This design was run with modified .lib files in place of the original ASAP7 PDK's. Gate delays, capacitances and power were changed (see the excerpt below), so these are not the results of the original ASAP7. The PDK's .lef, .gds and wire RC files are unchanged.

### config.mk
export PLATFORM = asap7
export DESIGN_NAME = apb_mem_slave_param
export DESIGN_NICKNAME = d
export VERILOG_FILES = /design/src/rtl/apb_slv_pkg.sv /design/src/rtl/apb_wait_cnt.sv /design/src/rtl/apb_mem_slave_param.sv
export SDC_FILE = /design/constraint.sdc
export NUM_CORES = 1
export LEC_CHECK = 0
export ABC_AREA = 0
export BUFFER_PORTS_ARGS = -buffer_cell BUFx4_ASAP7_75t_R
export CORE_UTILIZATION = 51
export CORNER = TC
export DETAILED_ROUTE_END_ITERATION = 16
export PLACE_DENSITY = 0.85
export SLEW_MARGIN = 25
export SYNTH_ARGS = -nofsm -noshare
export SYNTH_HDL_FRONTEND = slang
export SYNTH_SLANG_ARGS = --single-unit
export TC_NLDM_LIB_FILES = /design/modified/asap7sc7p5t_AO_RVT_TT_nldm_211120.lib /design/modified/asap7sc7p5t_INVBUF_RVT_TT_nldm_220122.lib /design/modified/asap7sc7p5t_OA_RVT_TT_nldm_211120.lib /design/modified/asap7sc7p5t_SIMPLE_RVT_TT_nldm_211120.lib /design/modified/asap7sc7p5t_SEQ_RVT_TT_nldm_220123.lib
export TNS_END_PERCENT = 10
### constraint.sdc
# times in ps, capacitances in fF
create_clock -name clk -period 492 [get_ports clk]
set_clock_uncertainty 20 [all_clocks]
set_input_delay 24.6 -clock clk [delete_from_list [all_inputs] [get_ports clk]]
set_output_delay 24.6 -clock clk [all_outputs]
set_load 5 [all_outputs]
### src/rtl/apb_slv_pkg.sv
// Shared types and helpers for the parametrised APB memory completer.
//   apb_state_e : completer FSM states (IDLE, ACCESS)
//   WAIT_W      : width of the wait-state counter (WAIT_STATES 0..15)
//   apb_req_t   : captured request, sized for the widest supported bus
//   word_shift  : byte-address to word-index shift for a given data width
package apb_slv_pkg;

   typedef enum logic {
      IDLE   = 1'b0,
      ACCESS = 1'b1
   } apb_state_e;

   localparam int unsigned WAIT_W     = 4;
   localparam int unsigned REQ_ADDR_W = 64;
   localparam int unsigned REQ_DATA_W = 64;
   localparam int unsigned REQ_STRB_W = REQ_DATA_W / 8;

   // Fields are zero-extended from the configured bus widths on capture.
   typedef struct packed {
      logic                  write;
      logic [REQ_ADDR_W-1:0] addr;
      logic [REQ_DATA_W-1:0] wdata;
      logic [REQ_STRB_W-1:0] strb;
   } apb_req_t;

   function automatic int unsigned word_shift(input int unsigned data_w);
      return $clog2(data_w / 8);
   endfunction

endpackage

### src/rtl/apb_wait_cnt.sv
// Loadable down-counter used to time pready in the ACCESS phase.
//   clk_i, rst_i : clock, synchronous active-high reset
//   load_i       : load load_val_i (takes priority over dec_i)
//   load_val_i   : value to load
//   dec_i        : decrement by one, saturating at zero
//   value_o      : current count
//   zero_o       : count equals zero
module apb_wait_cnt #(
   parameter int unsigned W = 4
) (
   input  logic         clk_i,
   input  logic         rst_i,
   input  logic         load_i,
   input  logic [W-1:0] load_val_i,
   input  logic         dec_i,
   output logic [W-1:0] value_o,
   output logic         zero_o
);

   logic [W-1:0] cnt_q, cnt_d;

   always_comb begin
      cnt_d = cnt_q;
      if (load_i) begin
         cnt_d = load_val_i;
      end else if (dec_i && (cnt_q != '0)) begin
         cnt_d = cnt_q - W'(1);
      end
   end

   always_ff @(posedge clk_i) begin
      if (rst_i) begin
         cnt_q <= '0;
      end else begin
         cnt_q <= cnt_d;
      end
   end

   assign value_o = cnt_q;
   assign zero_o  = (cnt_q == '0);

endmodule

### src/rtl/apb_mem_slave_param.sv
// APB4 completer in front of a synchronous single-port memory (1-cycle read
// latency). Captures the request in the setup cycle, pulses one registered
// memory strobe in the first ACCESS cycle and completes after a programmable
// number of wait states. Flags out-of-range and (optionally) misaligned
// addresses with pslverr.
//
// Optional feature macro: APB_SLV_PROT_EN -- when defined, writes with
// pprot[0]=0 (unprivileged) are blocked and answered with pslverr.
//
// Ports:
//   clk, rst       : clock, synchronous active-high reset
//   psel, penable  : APB select / access phase
//   pwrite, paddr  : direction, byte address
//   pwdata, pstrb  : write data, byte strobes
//   pprot          : protection attributes (APB_SLV_PROT_EN only)
//   prdata, pready, pslverr : APB response
//   mem_wr, mem_rd : one-cycle memory write / read strobes
//   mem_be         : byte enables (all ones for reads)
//   mem_address    : memory word address
//   mem_data_in    : memory write data
//   mem_data_out   : memory read data, valid the cycle after mem_rd
module apb_mem_slave_param
   import apb_slv_pkg::*;
#(
   parameter int unsigned ADDR_W      = 12,
   parameter int unsigned DATA_W      = 32,
   parameter int unsigned MEM_DEPTH   = 256,
   parameter int unsigned WAIT_STATES = 0,
   parameter int unsigned ALIGN_CHK   = 1
) (
   input  logic                         clk,
   input  logic                         rst,
   input  logic                         psel,
   input  logic                         penable,
   input  logic                         pwrite,
   input  logic [ADDR_W-1:0]            paddr,
   input  logic [DATA_W-1:0]            pwdata,
   input  logic [DATA_W/8-1:0]          pstrb,
   input  logic [2:0]                   pprot,
   output logic [DATA_W-1:0]            prdata,
   output logic                         pready,
   output logic                         pslverr,
   output logic                         mem_wr,
   output logic                         mem_rd,
   output logic [DATA_W/8-1:0]          mem_be,
   output logic [$clog2(MEM_DEPTH)-1:0] mem_address,
   output logic [DATA_W-1:0]            mem_data_in,
   input  logic [DATA_W-1:0]            mem_data_out
);

   localparam int unsigned SHIFT  = word_shift(DATA_W);
   localparam int unsigned STRB_W = DATA_W / 8;
   localparam int unsigned MEM_AW = $clog2(MEM_DEPTH);

   localparam logic [REQ_ADDR_W-1:0] LOW_MASK = (64'd1 << SHIFT) - 64'd1;
   localparam logic [WAIT_W-1:0]     WR_WAIT  = WAIT_W'(WAIT_STATES);
   localparam logic [WAIT_W-1:0]     RD_WAIT  = WAIT_W'((WAIT_STATES == 0) ? 1 : WAIT_STATES);

   apb_state_e  state_q, state_d;
   apb_req_t    req_q, req_d;
   logic        err_q, err_d;
   logic        mem_wr_q, mem_wr_d;
   logic        mem_rd_q, mem_rd_d;

   logic              setup;
   logic              range_err, align_err, prot_err;
   logic              cnt_load, cnt_dec, cnt_zero;
   logic [WAIT_W-1:0] cnt_load_val, cnt_val;

   assign setup = (state_q == IDLE) && psel && !penable;

   always_comb begin
      req_d = '{write: pwrite,
                addr:  REQ_ADDR_W'(paddr),
                wdata: REQ_DATA_W'(pwdata),
                strb:  REQ_STRB_W'(pstrb)};
   end

   assign range_err = (req_d.addr >> SHIFT) >= REQ_ADDR_W'(MEM_DEPTH);
   assign align_err = (ALIGN_CHK != 0) && ((req_d.addr & LOW_MASK) != '0);

`ifdef APB_SLV_PROT_EN
   logic prot_unused;
   assign prot_unused = ^pprot[2:1];
   assign prot_err    = pwrite && !pprot[0];
`else
   logic prot_unused;
   assign prot_unused = ^pprot;
   assign prot_err    = 1'b0;
`endif

   assign err_d = range_err || align_err || prot_err;

   // Reads need at least one wait so mem_data_out is valid at pready.
   assign cnt_load_val = (!pwrite && !err_d) ? RD_WAIT : WR_WAIT;

   always_comb begin
      state_d  = state_q;
      mem_wr_d = 1'b0;
      mem_rd_d = 1'b0;
      cnt_load = 1'b0;
      cnt_dec  = 1'b0;
      case (state_q)
         IDLE: begin
            if (setup) begin
               state_d  = ACCESS;
               cnt_load = 1'b1;
               mem_wr_d = pwrite && !err_d && (pstrb != '0);
               mem_rd_d = !pwrite && !err_d;
            end
         end
         ACCESS: begin
            if (cnt_zero || !psel) begin
               state_d = IDLE;
            end else begin
               cnt_dec = (cnt_val != '0);
            end
         end
      endcase
   end

   always_ff @(posedge clk) begin
      if (rst) begin
         state_q  <= IDLE;
         req_q    <= '0;
         err_q    <= 1'b0;
         mem_wr_q <= 1'b0;
         mem_rd_q <= 1'b0;
      end else begin
         state_q  <= state_d;
         mem_wr_q <= mem_wr_d;
         mem_rd_q <= mem_rd_d;
         if (setup) begin
            req_q <= req_d;
            err_q <= err_d;
         end
      end
   end

   apb_wait_cnt #(
      .W (WAIT_W)
   ) u_wait_cnt (
      .clk_i      (clk),
      .rst_i      (rst),
      .load_i     (cnt_load),
      .load_val_i (cnt_load_val),
      .dec_i      (cnt_dec),
      .value_o    (cnt_val),
      .zero_o     (cnt_zero)
   );

   assign pready  = (state_q == ACCESS) && cnt_zero;
   assign pslverr = pready && err_q;
   assign prdata  = (pready && !req_q.write && !err_q) ? mem_data_out : '0;

   // Address/data/enables come from the capture register but are only
   // presented while one of the registered strobes is high.
   assign mem_wr      = mem_wr_q;
   assign mem_rd      = mem_rd_q;
   assign mem_address = (mem_wr_q || mem_rd_q) ? MEM_AW'(req_q.addr >> SHIFT) : '0;
   assign mem_data_in = (mem_wr_q || mem_rd_q) ? DATA_W'(req_q.wdata) : '0;
   assign mem_be      = mem_wr_q ? STRB_W'(req_q.strb) :
                        mem_rd_q ? {STRB_W{1'b1}} : '0;

endmodule

### asap7_excerpts/config.mk
# From asap7/config.mk (excerpt)
# The design's config.mk overrides what is set with ?=.
export DONT_USE_CELLS          = *x1p*_ASAP7* *xp*_ASAP7*
export DONT_USE_CELLS          += SDF* ICG*
export PLACE_DENSITY ?= 0.60
export MIN_ROUTING_LAYER       ?= M2
export MIN_CLK_ROUTING_LAYER   ?= M4
export MAX_ROUTING_LAYER       ?= M7
### asap7_excerpts/tech.lef
# From asap7/lef/asap7_tech_1x_201209.lef (excerpt)
LAYER M1
  TYPE ROUTING ;
  DIRECTION VERTICAL ;
  PITCH 0.036 ;
  WIDTH 0.018 ;
END M1
LAYER M2
  TYPE ROUTING ;
  DIRECTION HORIZONTAL ;
  WIDTH 0.018 ;
  PITCH 0.045 0.036 ;
END M2
LAYER M3
  TYPE ROUTING ;
  DIRECTION VERTICAL ;
  PITCH 0.036 ;
  WIDTH 0.018 ;
END M3
LAYER M4
  TYPE ROUTING ;
  DIRECTION HORIZONTAL ;
  PITCH 0.048 ;
  WIDTH 0.024 ;
END M4
LAYER M5
  TYPE ROUTING ;
  DIRECTION VERTICAL ;
  PITCH 0.048 ;
  WIDTH 0.024 ;
END M5
LAYER M6
  TYPE ROUTING ;
  DIRECTION HORIZONTAL ;
  PITCH 0.064 ;
  WIDTH 0.032 ;
END M6
LAYER M7
  TYPE ROUTING ;
  DIRECTION VERTICAL ;
  PITCH 0.064 ;
  WIDTH 0.032 ;
  TYPE ROUTING ;
  DIRECTION VERTICAL ;
END M7
# From asap7/lef/asap7sc7p5t_28_R_1x_220121a.lef (excerpt)
SITE asap7sc7p5t
  CLASS CORE ;
  SIZE 0.054 BY 0.270 ;
END asap7sc7p5t
### asap7_excerpts/setRC.tcl
# From asap7/setRC.tcl (excerpt)
# Resistance in kohm and capacitance in fF, per um of wire. Final timing uses extracted values instead.
set_layer_rc -layer M2 -resistance 4.62311E-02 -capacitance 1.84542E-01
set_layer_rc -layer M3 -resistance 3.63251E-02 -capacitance 1.53955E-01
set_layer_rc -layer M4 -resistance 2.03083E-02 -capacitance 1.89434E-01
set_layer_rc -layer M5 -resistance 1.93005E-02 -capacitance 1.71593E-01
set_layer_rc -layer M6 -resistance 1.18619E-02 -capacitance 1.76146E-01
set_layer_rc -layer M7 -resistance 1.25311E-02 -capacitance 1.47030E-01
set_wire_rc -signal -resistance 3.23151E-02 -capacitance 1.73323E-01
set_wire_rc -clock -resistance 5.13971E-02 -capacitance 1.44549E-01
### asap7_excerpts/modified/cells.lib
/* Modified .lib (not the original ASAP7 values) */
/* An excerpt, not the whole library; the values are the modified ones that the flow read. It holds,
   for a selection of cell families, the type with the most total area after synthesis of run 1. It
   also covers part of the worst setup path after layout of run 1. Some of that path's arcs have
   their delay table, with only the index points near the path's slews and loads. Further tables are
   examples, with their first few index points only. All files have the units and conditions of the
   first. Other cells, attributes and tables are omitted. */
/* /design/modified/asap7sc7p5t_AO_RVT_TT_nldm_211120.lib (modified) */
library (asap7sc7p5t_AO_RVT_TT_nldm_211120) {
  delay_model : table_lookup;
  capacitive_load_unit (1,ff);
  leakage_power_unit : "1pW";
  time_unit : "1ps";
  voltage_unit : "1V";
  nom_voltage : 0.7;
  lu_table_template (delay_template_7x7_x1) {
    variable_1 : input_net_transition;
    variable_2 : total_output_net_capacitance;
  }
  cell (AOI21x1_ASAP7_75t_R) {
    area : 0.11664;
    leakage_power () {
      value : 118.072;
    }
    pin (Y) {
      direction : output;
      function : "(!A1 * !B) + (!A2 * !B)";
      timing () {
        related_pin : "A1";
        timing_sense : negative_unate;
        timing_type : combinational;
        cell_rise (delay_template_7x7_x1) {
          index_1 ("5, 10");
          index_2 ("0.36, 0.72, 1.44");
          values ( \
            "5.83903, 6.93101, 9.02921", \
            "6.7303, 7.81192, 9.92268" \
          );
        }
      }
    }
    pin (A1) {
      direction : input;
      capacitance : 1.22377;
      rise_capacitance : 1.20871;
      fall_capacitance : 1.22377;
    }
    pin (A2) {
      direction : input;
      capacitance : 1.05962;
      rise_capacitance : 1.05962;
      fall_capacitance : 1.05871;
    }
    pin (B) {
      direction : input;
      capacitance : 1.24781;
      rise_capacitance : 1.24781;
      fall_capacitance : 1.24564;
    }
  }
}
/* /design/modified/asap7sc7p5t_INVBUF_RVT_TT_nldm_220122.lib (modified) */
library (asap7sc7p5t_INVBUF_RVT_TT_nldm_211120) {
  lu_table_template (delay_template_7x7_x1) {
    variable_1 : input_net_transition;
    variable_2 : total_output_net_capacitance;
  }
  power_lut_template (power_template_7x7_x1) {
    variable_1 : input_transition_time;
    variable_2 : total_output_net_capacitance;
  }
  cell (BUFx2_ASAP7_75t_R) {
    area : 0.0729;
    leakage_power () {
      value : 83.2199;
    }
    pin (Y) {
      direction : output;
      function : "A";
      internal_power () {
        related_pin : "A";
        rise_power (power_template_7x7_x1) {
          index_1 ("5, 10");
          index_2 ("1.44, 2.88");
          values ( \
            "0.2016, 0.211241", \
            "0.197372, 0.206212" \
          );
        }
      }
    }
    pin (A) {
      direction : input;
      capacitance : 0.518251;
      rise_capacitance : 0.518251;
      fall_capacitance : 0.518203;
    }
  }
  cell (BUFx4_ASAP7_75t_R) {
    area : 0.10206;
    pin (Y) {
      direction : output;
      function : "A";
      timing () {
        related_pin : "A";
        timing_sense : positive_unate;
        timing_type : combinational;
        cell_rise (delay_template_7x7_x1) {
          index_1 ("10, 20");
          index_2 ("2.88, 5.76, 11.52");
          values ( \
            "24.3924, 28.2255, 34.4014", \
            "27.818, 31.474, 37.7267" \
          );
        }
      }
    }
    pin (A) {
      direction : input;
      capacitance : 0.522588;
      rise_capacitance : 0.522588;
      fall_capacitance : 0.522436;
    }
  }
  cell (INVx1_ASAP7_75t_R) {
    area : 0.04374;
    leakage_power () {
      value : 46.5545;
    }
    pin (Y) {
      direction : output;
      function : "!A";
      timing () {
        related_pin : "A";
        timing_sense : negative_unate;
        timing_type : combinational;
        cell_rise (delay_template_7x7_x1) {
          index_1 ("5, 10, 20");
          index_2 ("0.72, 1.44, 2.88");
          values ( \
            "6.35458, 9.05395, 14.3295", \
            "8.00341, 10.6866, 15.9279", \
            "10.6657, 14.0471, 19.4714" \
          );
        }
      }
    }
    pin (A) {
      direction : input;
      capacitance : 0.489743;
      rise_capacitance : 0.489743;
      fall_capacitance : 0.489521;
    }
  }
}
/* /design/modified/asap7sc7p5t_OA_RVT_TT_nldm_211120.lib (modified) */
library (asap7sc7p5t_OA_RVT_TT_nldm_211120) {
  lu_table_template (delay_template_7x7_x1) {
    variable_1 : input_net_transition;
    variable_2 : total_output_net_capacitance;
  }
  power_lut_template (power_template_7x7_x1) {
    variable_1 : input_transition_time;
    variable_2 : total_output_net_capacitance;
  }
  cell (OA211x2_ASAP7_75t_R) {
    area : 0.11664;
    leakage_power () {
      value : 128.341;
    }
    pin (Y) {
      direction : output;
      function : "(A1 * B * C) + (A2 * B * C)";
      timing () {
        related_pin : "A1";
        timing_sense : positive_unate;
        timing_type : combinational;
        cell_rise (delay_template_7x7_x1) {
          index_1 ("5, 10");
          index_2 ("1.44, 2.88, 5.76");
          values ( \
            "18.2344, 21.1364, 25.9814", \
            "19.2111, 22.1166, 26.9559" \
          );
        }
      }
      internal_power () {
        related_pin : "C";
        when : "(!A1 * A2 * B)";
        rise_power (power_template_7x7_x1) {
          index_1 ("5, 10, 20");
          index_2 ("1.44, 2.88");
          values ( \
            "0.173328, 0.179022", \
            "0.171513, 0.177335", \
            "0.17022, 0.175595" \
          );
        }
      }
    }
    pin (A1) {
      direction : input;
      capacitance : 0.414878;
      rise_capacitance : 0.410655;
      fall_capacitance : 0.414878;
    }
    pin (A2) {
      direction : input;
      capacitance : 0.439372;
      rise_capacitance : 0.439153;
      fall_capacitance : 0.439372;
    }
    pin (B) {
      direction : input;
      capacitance : 0.33474;
      rise_capacitance : 0.33474;
      fall_capacitance : 0.329417;
    }
    pin (C) {
      direction : input;
      capacitance : 0.343786;
      rise_capacitance : 0.343786;
      fall_capacitance : 0.336478;
    }
  }
}
/* /design/modified/asap7sc7p5t_SIMPLE_RVT_TT_nldm_211120.lib (modified) */
library (asap7sc7p5t_SIMPLE_RVT_TT_nldm_211120) {
  lu_table_template (delay_template_7x7_x1) {
    variable_1 : input_net_transition;
    variable_2 : total_output_net_capacitance;
  }
  cell (AND2x4_ASAP7_75t_R) {
    area : 0.1458;
    leakage_power () {
      value : 245.65;
    }
    pin (Y) {
      direction : output;
      function : "(A * B)";
      timing () {
        related_pin : "B";
        timing_sense : positive_unate;
        timing_type : combinational;
        cell_rise (delay_template_7x7_x1) {
          index_1 ("20, 40, 80, 160");
          index_2 ("2.88, 5.76");
          values ( \
            "27.585, 31.7989", \
            "33.3617, 37.6811", \
            "41.0345, 45.3966", \
            "51.0182, 55.6178" \
          );
        }
      }
    }
    pin (A) {
      direction : input;
      capacitance : 1.1251;
      rise_capacitance : 1.1251;
      fall_capacitance : 1.10015;
    }
    pin (B) {
      direction : input;
      capacitance : 1.08506;
      rise_capacitance : 1.084;
      fall_capacitance : 1.08506;
    }
  }
  cell (AND3x4_ASAP7_75t_R) {
    area : 0.20412;
    pin (Y) {
      direction : output;
      function : "(A * B * C)";
      timing () {
        related_pin : "C";
        timing_sense : positive_unate;
        timing_type : combinational;
        cell_rise (delay_template_7x7_x1) {
          index_1 ("10, 20");
          index_2 ("23.04, 46.08, 92.16");
          values ( \
            "62.3234, 89.8865, 144.188", \
            "64.6861, 92.2584, 146.555" \
          );
        }
      }
    }
    pin (A) {
      direction : input;
      capacitance : 1.0944;
      rise_capacitance : 1.09284;
      fall_capacitance : 1.0944;
    }
    pin (B) {
      direction : input;
      capacitance : 1.04813;
      rise_capacitance : 1.04813;
      fall_capacitance : 1.00801;
    }
    pin (C) {
      direction : input;
      capacitance : 1.08327;
      rise_capacitance : 1.08327;
      fall_capacitance : 1.04199;
    }
  }
  cell (AND4x2_ASAP7_75t_R) {
    area : 0.11664;
    pin (Y) {
      direction : output;
      function : "(A * B * C * D)";
      timing () {
        related_pin : "B";
        timing_sense : positive_unate;
        timing_type : combinational;
        cell_rise (delay_template_7x7_x1) {
          index_1 ("10, 20, 40, 80");
          index_2 ("2.88, 5.76");
          values ( \
            "47.2965, 56.3812", \
            "49.9145, 58.9698", \
            "55.5379, 64.5158", \
            "64.5501, 73.8071" \
          );
        }
      }
    }
    pin (A) {
      direction : input;
      capacitance : 0.653512;
      rise_capacitance : 0.652447;
      fall_capacitance : 0.653512;
    }
    pin (B) {
      direction : input;
      capacitance : 0.606271;
      rise_capacitance : 0.606271;
      fall_capacitance : 0.594244;
    }
    pin (C) {
      direction : input;
      capacitance : 0.603551;
      rise_capacitance : 0.603551;
      fall_capacitance : 0.590077;
    }
    pin (D) {
      direction : input;
      capacitance : 0.622398;
      rise_capacitance : 0.622398;
      fall_capacitance : 0.608441;
    }
  }
  cell (NAND2x1_ASAP7_75t_R) {
    area : 0.08748;
    leakage_power () {
      value : 59.3031;
    }
    pin (Y) {
      direction : output;
      function : "(!A) + (!B)";
      timing () {
        related_pin : "A";
        timing_sense : negative_unate;
        timing_type : combinational;
        cell_rise (delay_template_7x7_x1) {
          index_1 ("5, 10");
          index_2 ("0.72, 1.44, 2.88");
          values ( \
            "10.9997, 14.1418, 20.2702", \
            "12.818, 16.0632, 22.1712" \
          );
        }
      }
    }
    pin (A) {
      direction : input;
      capacitance : 0.930772;
      rise_capacitance : 0.930772;
      fall_capacitance : 0.896733;
    }
    pin (B) {
      direction : input;
      capacitance : 0.930911;
      rise_capacitance : 0.929512;
      fall_capacitance : 0.930911;
    }
  }
  cell (NOR2x1_ASAP7_75t_R) {
    area : 0.08748;
    leakage_power () {
      value : 57.444;
    }
    pin (Y) {
      direction : output;
      function : "(!A * !B)";
      timing () {
        related_pin : "A";
        timing_sense : negative_unate;
        timing_type : combinational;
        cell_rise (delay_template_7x7_x1) {
          index_1 ("5, 10");
          index_2 ("0.72, 1.44");
          values ( \
            "6.17244, 8.03836", \
            "7.17242, 9.05307" \
          );
        }
      }
    }
    pin (A) {
      direction : input;
      capacitance : 1.06144;
      rise_capacitance : 1.02157;
      fall_capacitance : 1.06144;
    }
    pin (B) {
      direction : input;
      capacitance : 1.07821;
      rise_capacitance : 1.07821;
      fall_capacitance : 1.07559;
    }
  }
  cell (OR4x1_ASAP7_75t_R) {
    area : 0.10206;
    leakage_power () {
      value : 57.7375;
    }
    pin (Y) {
      direction : output;
      function : "(A) + (B) + (C) + (D)";
      timing () {
        related_pin : "A";
        timing_sense : positive_unate;
        timing_type : combinational;
        cell_rise (delay_template_7x7_x1) {
          index_1 ("5, 10");
          index_2 ("0.72, 1.44, 2.88");
          values ( \
            "16.1958, 19.8746, 26.8622", \
            "18.2297, 21.8911, 28.8852" \
          );
        }
      }
    }
    pin (A) {
      direction : input;
      capacitance : 0.47694;
      rise_capacitance : 0.47694;
      fall_capacitance : 0.473998;
    }
    pin (B) {
      direction : input;
      capacitance : 0.441484;
      rise_capacitance : 0.432859;
      fall_capacitance : 0.441484;
    }
    pin (C) {
      direction : input;
      capacitance : 0.438222;
      rise_capacitance : 0.429623;
      fall_capacitance : 0.438222;
    }
    pin (D) {
      direction : input;
      capacitance : 0.453786;
      rise_capacitance : 0.443834;
      fall_capacitance : 0.453786;
    }
  }
  cell (XNOR2x2_ASAP7_75t_R) {
    area : 0.16038;
    leakage_power () {
      value : 134.826;
    }
    pin (Y) {
      direction : output;
      function : "(A * B) + (!A * !B)";
      timing () {
        related_pin : "A";
        timing_sense : positive_unate;
        timing_type : combinational;
        when : "B";
        cell_rise (delay_template_7x7_x1) {
          index_1 ("5, 10, 20");
          index_2 ("1.44, 2.88");
          values ( \
            "23.9082, 27.943", \
            "25.1688, 29.2031", \
            "27.6232, 31.6442" \
          );
        }
      }
    }
    pin (A) {
      direction : input;
      capacitance : 0.748944;
      rise_capacitance : 0.745663;
      fall_capacitance : 0.748944;
    }
    pin (B) {
      direction : input;
      capacitance : 0.724068;
      rise_capacitance : 0.724068;
      fall_capacitance : 0.643543;
    }
  }
}
/* /design/modified/asap7sc7p5t_SEQ_RVT_TT_nldm_220123.lib (modified) */
library (asap7sc7p5t_SEQ_RVT_TT_nldm_220123) {
  lu_table_template (delay_template_7x7) {
    variable_1 : input_net_transition;
    variable_2 : total_output_net_capacitance;
  }
  power_lut_template (passive_power_template_7x1) {
    variable_1 : input_transition_time;
  }
  cell (DFFHQNx1_ASAP7_75t_R) {
    area : 0.2916;
    leakage_power () {
      value : 107.976;
    }
    pin (QN) {
      direction : output;
      function : "IQN";
      timing () {
        related_pin : "CLK";
        timing_sense : non_unate;
        timing_type : rising_edge;
        cell_rise (delay_template_7x7) {
          index_1 ("10, 20, 40, 80");
          index_2 ("2.88, 5.76");
          values ( \
            "47.9137, 58.2922", \
            "50.4555, 60.8349", \
            "54.6743, 65.0504", \
            "60.472, 70.8515" \
          );
        }
      }
    }
    pin (CLK) {
      direction : input;
      capacitance : 0.379789;
      rise_capacitance : 0.379574;
      fall_capacitance : 0.379789;
      internal_power () {
        when : "(!D * !QN)";
        fall_power (passive_power_template_7x1) {
          index_1 ("5, 10");
          values ( \
            "0.476285, 0.473436" \
          );
        }
      }
    }
    pin (D) {
      direction : input;
      capacitance : 0.447058;
      rise_capacitance : 0.447058;
      fall_capacitance : 0.444565;
    }
    ff (IQN,IQNN) {
      clocked_on : "CLK";
      next_state : "!D";
    }
  }
}
# results with the modified .lib
After elaboration in Yosys (flattened, before gate mapping)

Index checks and enable logic that the tools add are counted.

Register bits after elaboration: 55
Output and inout port bits: 80
Word-level logic and storage cells: 52

$add $sub $neg: 1
Magnitude comparators: 1
Muxes and demuxes: 14
Bitwise operators: 2
Reduce and logical (&&, ||, !) cells: 25

Operators by type and width:

| kind                                                               | number |
|---|---|
| two-way mux 32 bit                                                 | 2 |
| nonzero test 64 bit                                                | 1 |
| two-way mux 4 bit                                                  | 4 |
| greater-or-equal comparator 10 x 9 -> 1 bit, second input constant | 1 |
| logical AND 1 bit                                                  | 10 |
| two-way mux 8 bit                                                  | 1 |
| nonzero test 4 bit                                                 | 2 |
| zero test 1 bit                                                    | 6 |
| two-way mux 1 bit                                                  | 6 |
| zero test 4 bit                                                    | 1 |
| subtractor 4 x 1 -> 4 bit, second input constant                   | 1 |
| logical OR 1 bit                                                   | 3 |
| OR reduction 3 bit                                                 | 1 |
| inverter 1 bit                                                     | 2 |
| case mux 1 bit (2 select lines)                                    | 1 |
| nonzero test 2 bit                                                 | 1 |

Depth between registers and ports, before layout

Gate-level depths: netlist of run 1.

Word-level depth: 7
Mapped depth: 8
Mapped depth without buffers: 4

Hierarchy

From an unflattened synthesis of run 1, not the netlist that was laid out.

Cell total of the unflattened synthesis: 393
Area, all modules: 46.554 sq um

Modules (own cells, without submodules):

| module              | instances | cells each | area an instance (sq um) | sequential area each (sq um) |
|---|---|---|---|---|
| apb_mem_slave_param | 1         | 364        | 43.040                   | 14.288 |
| apb_wait_cnt        | 1         | 29         | 3.514                    | 1.166 |

Worst setup path before layout of run 1

OpenSTA, ideal clock, no wires.

Kind: register to output
Start point: register u_wait_cnt.cnt_q[0] (netlist: u_wait_cnt.value_o[0])
End point: output prdata[10]
Arrival: 233.1 ps
Path slack: 214.3 ps
Cell stages (with the launch flop): 6
Cells stage by stage: DFFHQNx1 -> AND4x2 -> AND2x4 -> AND3x4 -> BUFx6f -> AND2x4

Word-level cells in the longest chain between the ends: 5

Ends and longest elaborated chain:

| element                        | RTL line                   | source |
|---|---|---|
| start: declaration             | apb_wait_cnt.sv:20         | `logic [W-1:0] cnt_q, cnt_d;` |
| start signal: assignment       | apb_wait_cnt.sv:35         | `cnt_q <= cnt_d;` |
| zero test 4 bit                | apb_wait_cnt.sv:40         | `assign zero_o = (cnt_q == '0);` |
| logical AND 1 bit              | apb_mem_slave_param.sv:152 | `assign pready = (state_q == ACCESS) && cnt_zero;` |
| named net pready               | apb_mem_slave_param.sv:41  | `output logic pready,` |
| logical AND 1 bit (2 in a row) | apb_mem_slave_param.sv:154 | `assign prdata = (pready && !req_q.write && !err_q) ? mem_data_out : '0;` |
| two-way mux 32 bit             | apb_mem_slave_param.sv:154 |  |
| end: declaration               | apb_mem_slave_param.sv:40  | `output logic [DATA_W-1:0] prdata,` |

The timed path passes the listed nets, and every way through them passes these cells.

Final worst setup path of run 1

Start point: register u_wait_cnt.cnt_q[0] (netlist: u_wait_cnt.value_o[0])
End point: output prdata[30]

Word-level cells in the longest chain between the ends: 5

Ends and longest elaborated chain:

| element                        | RTL line |
|---|---|
| zero test 4 bit                | apb_wait_cnt.sv:40 |
| logical AND 1 bit              | apb_mem_slave_param.sv:152 |
| logical AND 1 bit (2 in a row) | apb_mem_slave_param.sv:154 |
| two-way mux 32 bit             | apb_mem_slave_param.sv:154 |

No other way between the ends.

The excerpt's cells in the synthesized netlist of run 1

Instances and area:

| cell             | number | area (sq um) |
|---|---|---|
| DFFHQNx1         | 53     | 15.455 |
| OA211x2          | 46     | 5.365 |
| BUFx2            | 64     | 4.666 |
| AND2x4           | 31     | 4.520 |
| NAND2x1          | 47     | 4.112 |
| NOR2x1           | 43     | 3.762 |
| AOI21x1          | 6      | 0.700 |
| INVx1            | 10     | 0.437 |
| OR4x1            | 4      | 0.408 |
| AND4x2           | 2      | 0.233 |
| AND3x4           | 1      | 0.204 |
| XNOR2x2          | 1      | 0.160 |
| other types (12) | 25     | 2.610 |
| total            | 333    | 42.632 |

Worst setup path after layout of run 1, arc by arc

With extracted wires. A load is pins plus wire; the timer also models wire resistance, so a delay can differ from the table's value at that load.

Kind: register to output
Clock arrival at the launching flip-flop: 51.0 ps

Arc by arc:

| cell     | timing arc | edge in and out | input wire delay (ps) | slew at the input (ps) | load (fF) | cell delay (ps) | output arrival (ps) |
|---|---|---|---|---|---|---|---|
| DFFHQNx1 | CLK->QN    | rise->rise      | 0.0                   | 36.5                   | 4.36      | 59.1            | 110.0 |
| AND4x2   | B->Y       | rise->rise      | 0.4                   | 39.9                   | 3.90      | 58.6            | 168.9 |
| AND2x4   | B->Y       | rise->rise      | 0.4                   | 33.6                   | 1.85      | 30.0            | 199.2 |
| AND3x4   | C->Y       | rise->rise      | 0.2                   | 11.7                   | 36.74     | 74.9            | 274.3 |
| AND2x4   | B->Y       | rise->rise      | 9.4                   | 115.5                  | 0.63      | 42.0            | 325.7 |
| BUFx4    | A->Y       | rise->rise      | 0.0                   | 12.2                   | 5.26      | 27.9            | 353.7 |

Arrival: 354.5 ps
Required time: 447.4 ps
Path slack: 92.9 ps

# results with the modified .lib
==> results of run 1 <==
stage by stage:
stage | setup WS [ps] | power (mW)
floorplan | 214.3 | 0.1673
global placement | 160.8 | 0.1838
detailed placement | 158.3 | 0.1846
CTS | 95.69 | 0.2797
global route | 82.44 | 0.2863
finish | 92.90 | 0.2796
cells in the final DEF (no fill, tap or decap), drive strengths merged, types with 2 or more instances in the layout:
master / n
NOR2: 43
AND2: 34
AND3: 4
AND4: 3
AOI21: 6
OR3: 3
OA211: 46
NAND2: 47
OA21: 2
DFFHQN: 53
OR4: 6
INV: 11
BUF: 270
power groups by stage:
stage	Sequential, mW	Clock (mW)	Combinational [mW]
detailed placement	0.124	0	0.0603
finish	0.120	0.0847	0.0751
CTS	0.120	0.0855	0.0745
global placement	0.124	0	0.0596
floorplan	0.124	0	0.0434
global route	0.120	0.0881	0.0779
registers in the layout, indices dropped and copies added, names as in the netlist:
register / cells
mem_rd: 1
u_wait_cnt.value_o: 4
err_q: 1
req_q: 45
mem_wr: 1
state_q: 1
cell usage after synthesis (2+ instances only):
| master | n |
|---|---|
| OA21x2 | 2 |
| AND2x2 | 3 |
| AND3x1 | 3 |
| DFFHQNx1 | 53 |
| OR3x1 | 3 |
| OR4x1 | 4 |
| AND2x4 | 31 |
| NAND2x1 | 47 |
| OR4x2 | 2 |
| AND4x2 | 2 |
| NOR2x1 | 43 |
| INVx1 | 10 |
| BUFx6f | 5 |
| BUFx3 | 2 |
| OA211x2 | 46 |
| AOI21x1 | 6 |
| BUFx2 | 64 |
worst paths after layout:
| check | start | cells after the start | slack [ps] | to |
|---|---|---|---|---|
| max reg2reg | state_q | 6 | 197 | u_wait_cnt.value_o[0] |
| min | paddr[11] | 4 | 8 | mem_wr |
| max | u_wait_cnt.value_o[0] | 5 | 93 | prdata[30] |
| min reg2reg | u_wait_cnt.value_o[2] | 2 | 34 | u_wait_cnt.value_o[2] |
cell type report:
cell class                      instances  area (um2)
Clock buffer                            8       1.123
Fill cell                             369       16.80
Inverter                               11      0.4957
Multi-Input combinational cell        198       21.11
Sequential cell                        53       15.45
Tap cell                               66       1.925
Timing Repair Buffer                  262       23.93
repair_timing:
| item | 4_1_cts | 5_1_grt |
|---|---|---|
| setup buffers | 0 | 0 |
| endpoints found under the hold margin | 50 | 0 |
| hold buffers | 95 | 0 |
worst max-delay path: stages (launching register included):
cell and delay (ps):
DFFHQNx1 59, AND4x2 59, AND2x4 30, AND3x4 75, AND2x4 42, BUFx4 28
cell families (layout without fill, tap and decap cells):
family / Yosys count / in the layout
buffers and inverters: 82 / 281
AO/OA/AOI/OAI: 54 / 54
XOR/XNOR: 1 / 1
flip-flops: 53 / 53
AND/OR/NAND/NOR: 143 / 143
metal layers:
metal  wire [um]  global-route usage
M2           354              0.2035
M3           526              0.2212
M4           102             0.03658
M5            86             0.04919
M6             0                   0
M7             0                   0
==> results_dict.tcl, run 1 <==
set metrics [dict create \
    core_um2 80.83 \
    htreeDepth 2 \
    rows 33 \
    cp.arrival_ps 355 \
    drc_errors 0 \
    syn_inst 333 \
    synth_top_area_share 0.3625 \
    synth_cell_type_count 24 \
    clockBufferDepth 2 \
    first_iter_violations 76 \
    vias 3636 \
    syn_nets 421 \
    ys_ff_latch 53 \
    synth_ff_type "DFFHQNx1" \
    critPathLaunchType "flop" \
    p_int_mw 0.2124 \
    drv_cap 0 \
    timing.final.crit_share 0.8112 \
    synth_compound_area_frac 0.1471 \
    pwr-share-seq 0.428 \
    wl_per_cell_um 1.788 \
    yosys_warnings 1 \
    seq_area_frac_synth 0.3625 \
    syn_to_final_growth_pct 50.21 \
    cts_tree "built" \
    finalCriticalPeriod_ps 399.1 \
    maxSlewViolCount 0 \
    fin_area_um2 64.04 \
    drive_gt1_frac 0.6767 \
    holdWs_ps 7.780 \
    combinationalPowerShare 0.268 \
    die_x_um 11.14 \
    hold_violations 0 \
    p_leak_nw 44.87 \
    floorplan.initialDensity 0.5274 \
    async_flop_share 0 \
    hp-class "in2reg" \
    place_area_um2 55.99 \
    clk_latency_ps 53 \
    drt-pass1-iter-count 4 \
    cts_resized 0 \
    path_max_fanout 32 \
    p_per_area_nw_per_um2 4366 \
    worst_setup_path_end_kind "output pin" \
    design.die.area_um2 124.1 \
    setup-violations-final 0 \
    vdd_drop_max_mv 2.208 \
    rsz0062_at_grt "false" \
    fin_nets 619 \
    synth_area_leader_cell "DFFHQNx1" \
    synth_comb_area_leader "simple AND/OR/NAND/NOR gates" \
    gr-usage-all-layers 0.1050 \
    syn_area_per_cell_um2 0.1280 \
    viasPerCell 6.080 \
    synth_simple_gate_area_frac 0.3444 \
    synth-xor-area-share 0.003762 \
    critical_path_class "reg2out" \
    netSwitchingFraction 0.2403 \
    io_buffers 164 \
    p_sw_mw 0.06717 \
    grt_overflow_total 0 \
    die_y_um 11.14 \
    grt_pass1_vias 3665 \
    dp.cells 495 \
    slew-limit-headroom 0.3117 \
    cts-root-buf "BUFx2" \
    synth_area_leaders "DFFHQNx1 (36%), OA211x2 (13%), BUFx2 (11%)" \
    stdcell_count 598 \
    p_clk_frac 0.303 \
    status "completed" \
    num_antenna_cells 0 \
    clk_pin_slew_ps 37 \
    cts.sink_count 53 \
    fin_util 0.7922 \
    fin_tns_setup_ps 0 \
    grt_max_degree 58 \
    crit_required_ps 447 \
    synthAdderAreaFrac 0 \
    dp_hpwl_um 730.1 \
    grt_pass1_wl_um 1701 \
    fmax_ghz 2.506 \
    cts-buffers-inserted 5 \
    wl_um 1069 \
    synthesis.area_um2 42.63 \
    gp_congestion 0.5537 \
    worst_slew_pin_slew_ps 220.3 \
    final_antenna_net_count 0 \
    ios 168 \
]
(Power assumes the default switching activity.)
==> run 2: changes to the inputs <==
- CORE_UTILIZATION: 51 -> 43
- PLACE_DENSITY: 0.85 -> 0.76
- clock period: 492 -> 360 ps (I/O delays scaled with it)
# results with the modified .lib
==> results_dict.tcl, run 2 (synthesized netlist as in run 1, its figures left out) <==
set metrics [dict create \
    first_iter_violations 91 \
    rows 36 \
    crit_required_ps 322 \
    die_x_um 11.96 \
    fmax_ghz 2.893 \
    cts_resized 0 \
    regMostFlops "req_q" \
    final_cell_mix "BUFx4 (164), BUFx2 (100), DFFHQNx1 (53)" \
    grt_pass1_vias 3754 \
    fin_tns_setup_ps 0 \
    num_antenna_cells 0 \
    finalCriticalPeriod_ps 345.6 \
    cts.sink_count 53 \
    core_um2 96.05 \
    gr-usage-all-layers 0.08718 \
    p_per_area_nw_per_um2 5304 \
    drv_cap 0 \
    ios 168 \
    maxSlewViolCount 0 \
    grt_overflow_total 0 \
    setup-violations-final 0 \
    hold_violations 0 \
    drt-pass1-iter-count 2 \
    cp.arrival_ps 308 \
    cts_tree "built" \
    gp_congestion 0.5440 \
    critPathLaunchType "flop" \
    wl_per_cell_um 1.669 \
    crit_start "u_wait_cnt.value_o[2]" \
    grt_max_degree 75 \
    worst_slew_pin_slew_ps 130.2 \
    timing.rr.start "state_q" \
    stdcell_count 610 \
    clk_pin_slew_ps 41 \
    drive_gt1_frac 0.6784 \
    worst_setup_path_end_kind "output pin" \
    final_antenna_net_count 0 \
    htreeDepth 2 \
    cts-root-buf "BUFx2" \
    drc_errors 0 \
    vdd_drop_max_mv 2.359 \
    clk_latency_ps 52 \
    fin_util 0.6721 \
    design.die.area_um2 143.0 \
    status "completed" \
    vias 3534 \
    floorplan.initialDensity 0.4438 \
    viasPerCell 5.793 \
    syn_to_final_growth_pct 51.44 \
    rsz0062_at_grt "false" \
    r2r_end "u_wait_cnt.value_o[0]" \
    reg2reg_slack_ps 86 \
    dp.cells 504 \
    cts-buffers-inserted 5 \
    grt_pass1_wl_um 1621 \
    worstSetupEndpoint "prdata[1]" \
    reg2reg_depth 6 \
    slew-limit-headroom 0.5930 \
    clockBufferDepth 2 \
    layout_commonest_cell "BUFx4" \
    hp-class "in2reg" \
    path_max_fanout 12 \
    timing.final.crit_share 0.9601 \
    nFillCells 501 \
    die_y_um 11.96 \
    hold_start "pwdata[4]" \
    fin_nets 625 \
    p_leak_nw 45.56 \
    wl_um 1018 \
    largest_register_ffs 45 \
    critical_path_class "reg2out" \
    io_buffers 164 \
    dp_hpwl_um 744.9 \
]
-- run 2: changes by cell type in the layout (fill, tap and decap cells not counted), sizes merged --
cell  previous run  this run
BUF            270       274
INV             11        13
-- run 2: worst min-delay path by stage --
stage | to | slack (ps) | cells past startpoint
after detailed placement | state_q | 20 | 2
after global placement | state_q | 19 | 2
after CTS | req_q[79] | 1 | 4
final | req_q[12] | 3 | 4
after global routing | req_q[18] | 0.02 | 4
after floorplan | mem_wr | 4 | 1
-- run 2: final cells by class --
type                    count  area, um2  share of cell area
multi-input cells         198      21.11              0.3270
repair buffers            268      24.74              0.3832
inverters                  11     0.4957            0.007678
clock inverters             2     0.1166            0.001807
flip-flops and latches     53      15.45              0.2394
clock buffers               6     0.5395            0.008356
well taps                  72      2.100             0.03252
-- run 2: power breakdown --
part,total (mW),switching [mW],internal (mW)
registers,0.164,0.00910,0.155
clock network,0.0756,0.0466,0.0290
logic,0.103,0.0339,0.0692
total,0.342,0.0896,0.253
-- run 2: worst max-delay path, cell delays in order, from the launching register on --
cell      delay, ps
DFFHQNx1         53
AND4x2           54
AND2x4           29
AND3x4           36
BUFx6f           26
AND2x4           26
BUFx4            27
-- run 2: routing by layer --
layer / vias to the layer above / wire, um / GRT usage
M7: - / 0 / 0
M6: 0 / 0 / 0
M5: 0 / 85 / 0.04378
M4: 101 / 107 / 0.03509
M3: 236 / 483 / 0.1821
M2: 1742 / 341 / 0.1658
M1: 1455 / - / -
-- run 2: through the flow --
stage                     worst slack [ps]  power, mW  hold WS, ps  instance area [um2]
after floorplan                      88.92     0.2286        3.775                42.63
after global placement               48.46     0.2520        19.35                56.66
after detailed placement             45.79     0.2531        19.61                56.66
after CTS                            12.08     0.3436        1.328                64.49
after global routing                 4.675     0.3527      0.02155                64.56
final                                14.36     0.3424        2.649                64.56
-- run 2: repair_timing --
item                                   in CTS  in global routing
setup endpoints to repair                  22                  0
setup buffers                               3                  0
hold buffers                               94                  1
endpoints found under the hold margin      50                  1
==> run 3: changes to the inputs <==
==> constraint.sdc (replaced) <==
# times in ps, capacitances in fF
create_clock -name clk -period 360 [get_ports clk]
set_clock_uncertainty 20 [all_clocks]
set_input_delay 36 -clock clk [delete_from_list [all_inputs] [get_ports clk]]
set_output_delay 36 -clock clk [all_outputs]
set_load 5 [all_outputs]
# results with the modified .lib
==> results_dict.tcl, run 3 (synthesized netlist as in run 1, its figures left out) <==
set metrics [dict create \
    ios 168 \
    drive_gt1_frac 0.6587 \
    hp-class "in2reg" \
    design.die.area_um2 143.0 \
    cp_num_buf_inv 2 \
    p_leak_nw 44.71 \
    first_iter_violations 75 \
    largest_register_ffs 45 \
    htreeDepth 2 \
    stdcell_count 576 \
    dp_hpwl_um 732.4 \
    clockBufferDepth 2 \
    critical_path_class "reg2out" \
    cts_tree "built" \
    floorplan.initialDensity 0.4438 \
    worst_slew_pin_slew_ps 132.3 \
    finalCriticalPeriod_ps 351.3 \
    num_antenna_cells 0 \
    cts-buffers-inserted 5 \
    maxSlewViolCount 0 \
    critPathSlowestCell "DFFHQNx1" \
    cts.sink_count 53 \
    regMostFlops "req_q" \
    vdd_drop_max_mv 2.458 \
    path_cells "AND4x2 -> AND2x4 -> AND3x4 -> BUFx12f -> AND2x4 -> BUFx4" \
    clk_latency_ps 53 \
    path_max_fanout 16 \
    grt_pass1_vias 3495 \
    slew-limit-headroom 0.5866 \
    die_y_um 11.96 \
    slowest_delay_ps 49 \
    crit_top_cell "AND2x4" \
    critPathLaunchType "flop" \
    fin_nets 591 \
    grt_overflow_total 0 \
    grt_pass1_wl_um 1562 \
    dp.cells 504 \
    p_per_area_nw_per_um2 5384 \
    wl_um 994 \
    viasPerCell 5.931 \
    cts-root-buf "BUFx2" \
    drv_cap 0 \
    clk_pin_slew_ps 40 \
    rows 36 \
    layout_commonest_cell "BUFx4" \
    vias 3416 \
    final_cell_mix "BUFx4 (164), BUFx2 (63), DFFHQNx1 (53)" \
    crit_required_ps 304 \
    fin_tns_setup_ps 0 \
    drt-pass1-iter-count 4 \
    wl_per_cell_um 1.726 \
    gr-usage-all-layers 0.08414 \
    setup-violations-final 0 \
    gp_congestion 0.5439 \
    cp_top_family "simple AND/OR/NAND/NOR gates" \
    worst_setup_path_end_kind "output pin" \
    hold_violations 0 \
    die_x_um 11.96 \
    drc_errors 0 \
    io_buffers 164 \
    final_antenna_net_count 0 \
    core_um2 96.05 \
    grt_max_degree 73 \
    fmax_ghz 2.847 \
    timing.final.crit_share 0.9758 \
    status "completed" \
    cp.arrival_ps 295 \
    syn_to_final_growth_pct 46.14 \
    rsz0062_at_grt "true" \
]
==> run 3: cell count changes in the layout (fill, tap and decap cells not counted), sizes merged <==
cell	previous run	this run
BUF	274	240
==> run 3: routing by layer <==
metal	routed length (um)	vias up	track usage
M1	-	1387	-
M2	343	1702	0.1642
M3	462	220	0.1678
M4	101	107	0.03969
M5	86	0	0.04229
M6	0	0	0
M7	0	-	0
==> run 3: timing repair <==
action	CTS	global route
endpoints found under the hold margin	50	11
setup endpoints to repair	26	27
gates resized for setup	3	0
pin swaps	1	2
hold buffers	47	11
setup buffers	5	1
==> run 3: metrics by stage <==
stage	hold slack [ps]	power [mW]	util	setup slack, ps	cell area (um2)
6_report	4.491	0.3354	0.6486	8.700	62.30
2_1_floorplan	21.78	0.2286	-	70.92	42.63
3_5_place_dp	36.42	0.2527	0.5899	27.80	56.66
4_1_cts	1.333	0.3351	0.6393	2.810	61.41
3_3_place_gp	35.18	0.2519	0.5899	30.10	56.66
5_1_grt	0.05840	0.3458	0.6486	-0.5443	62.30
==> run 3: worst register-to-register path, stage delays in order (launching register included) <==
cell and delay [ps]:
DFFHQNx1 59, INVx2 19, OR3x1 44, BUFx6f 36, NAND2x1 60, OA211x2 21
==> run 3: area by class of cell <==
cell class / count / area (um2)
flip-flops and latches: 53 / 15.45
fillers: 501 / 33.75
repair buffers: 234 / 22.48
well taps: 72 / 2.100
clock inverters: 2 / 0.1458
multi-input cells: 198 / 21.11
inverters: 11 / 0.4957
clock buffers: 6 / 0.5103
==> run 3: worst paths after layout <==
kind | cells past startpoint | from | end | slack (ps)
setup / recovery | 6 | u_wait_cnt.value_o[0] | prdata[9] | 9
hold / removal | 3 | pwdata[8] | req_q[16] | 4
setup reg to reg | 5 | state_q | req_q[9] | 92
hold reg to reg | 2 | err_q | err_q | 39
==> run 3: power breakdown <==
part / switching, mW / total (mW) / internal (mW)
logic: 0.0323 / 0.0962 / 0.0639
clock network: 0.0483 / 0.0756 / 0.0273
registers: 0.00906 / 0.164 / 0.155
total: 0.0896 / 0.335 / 0.246
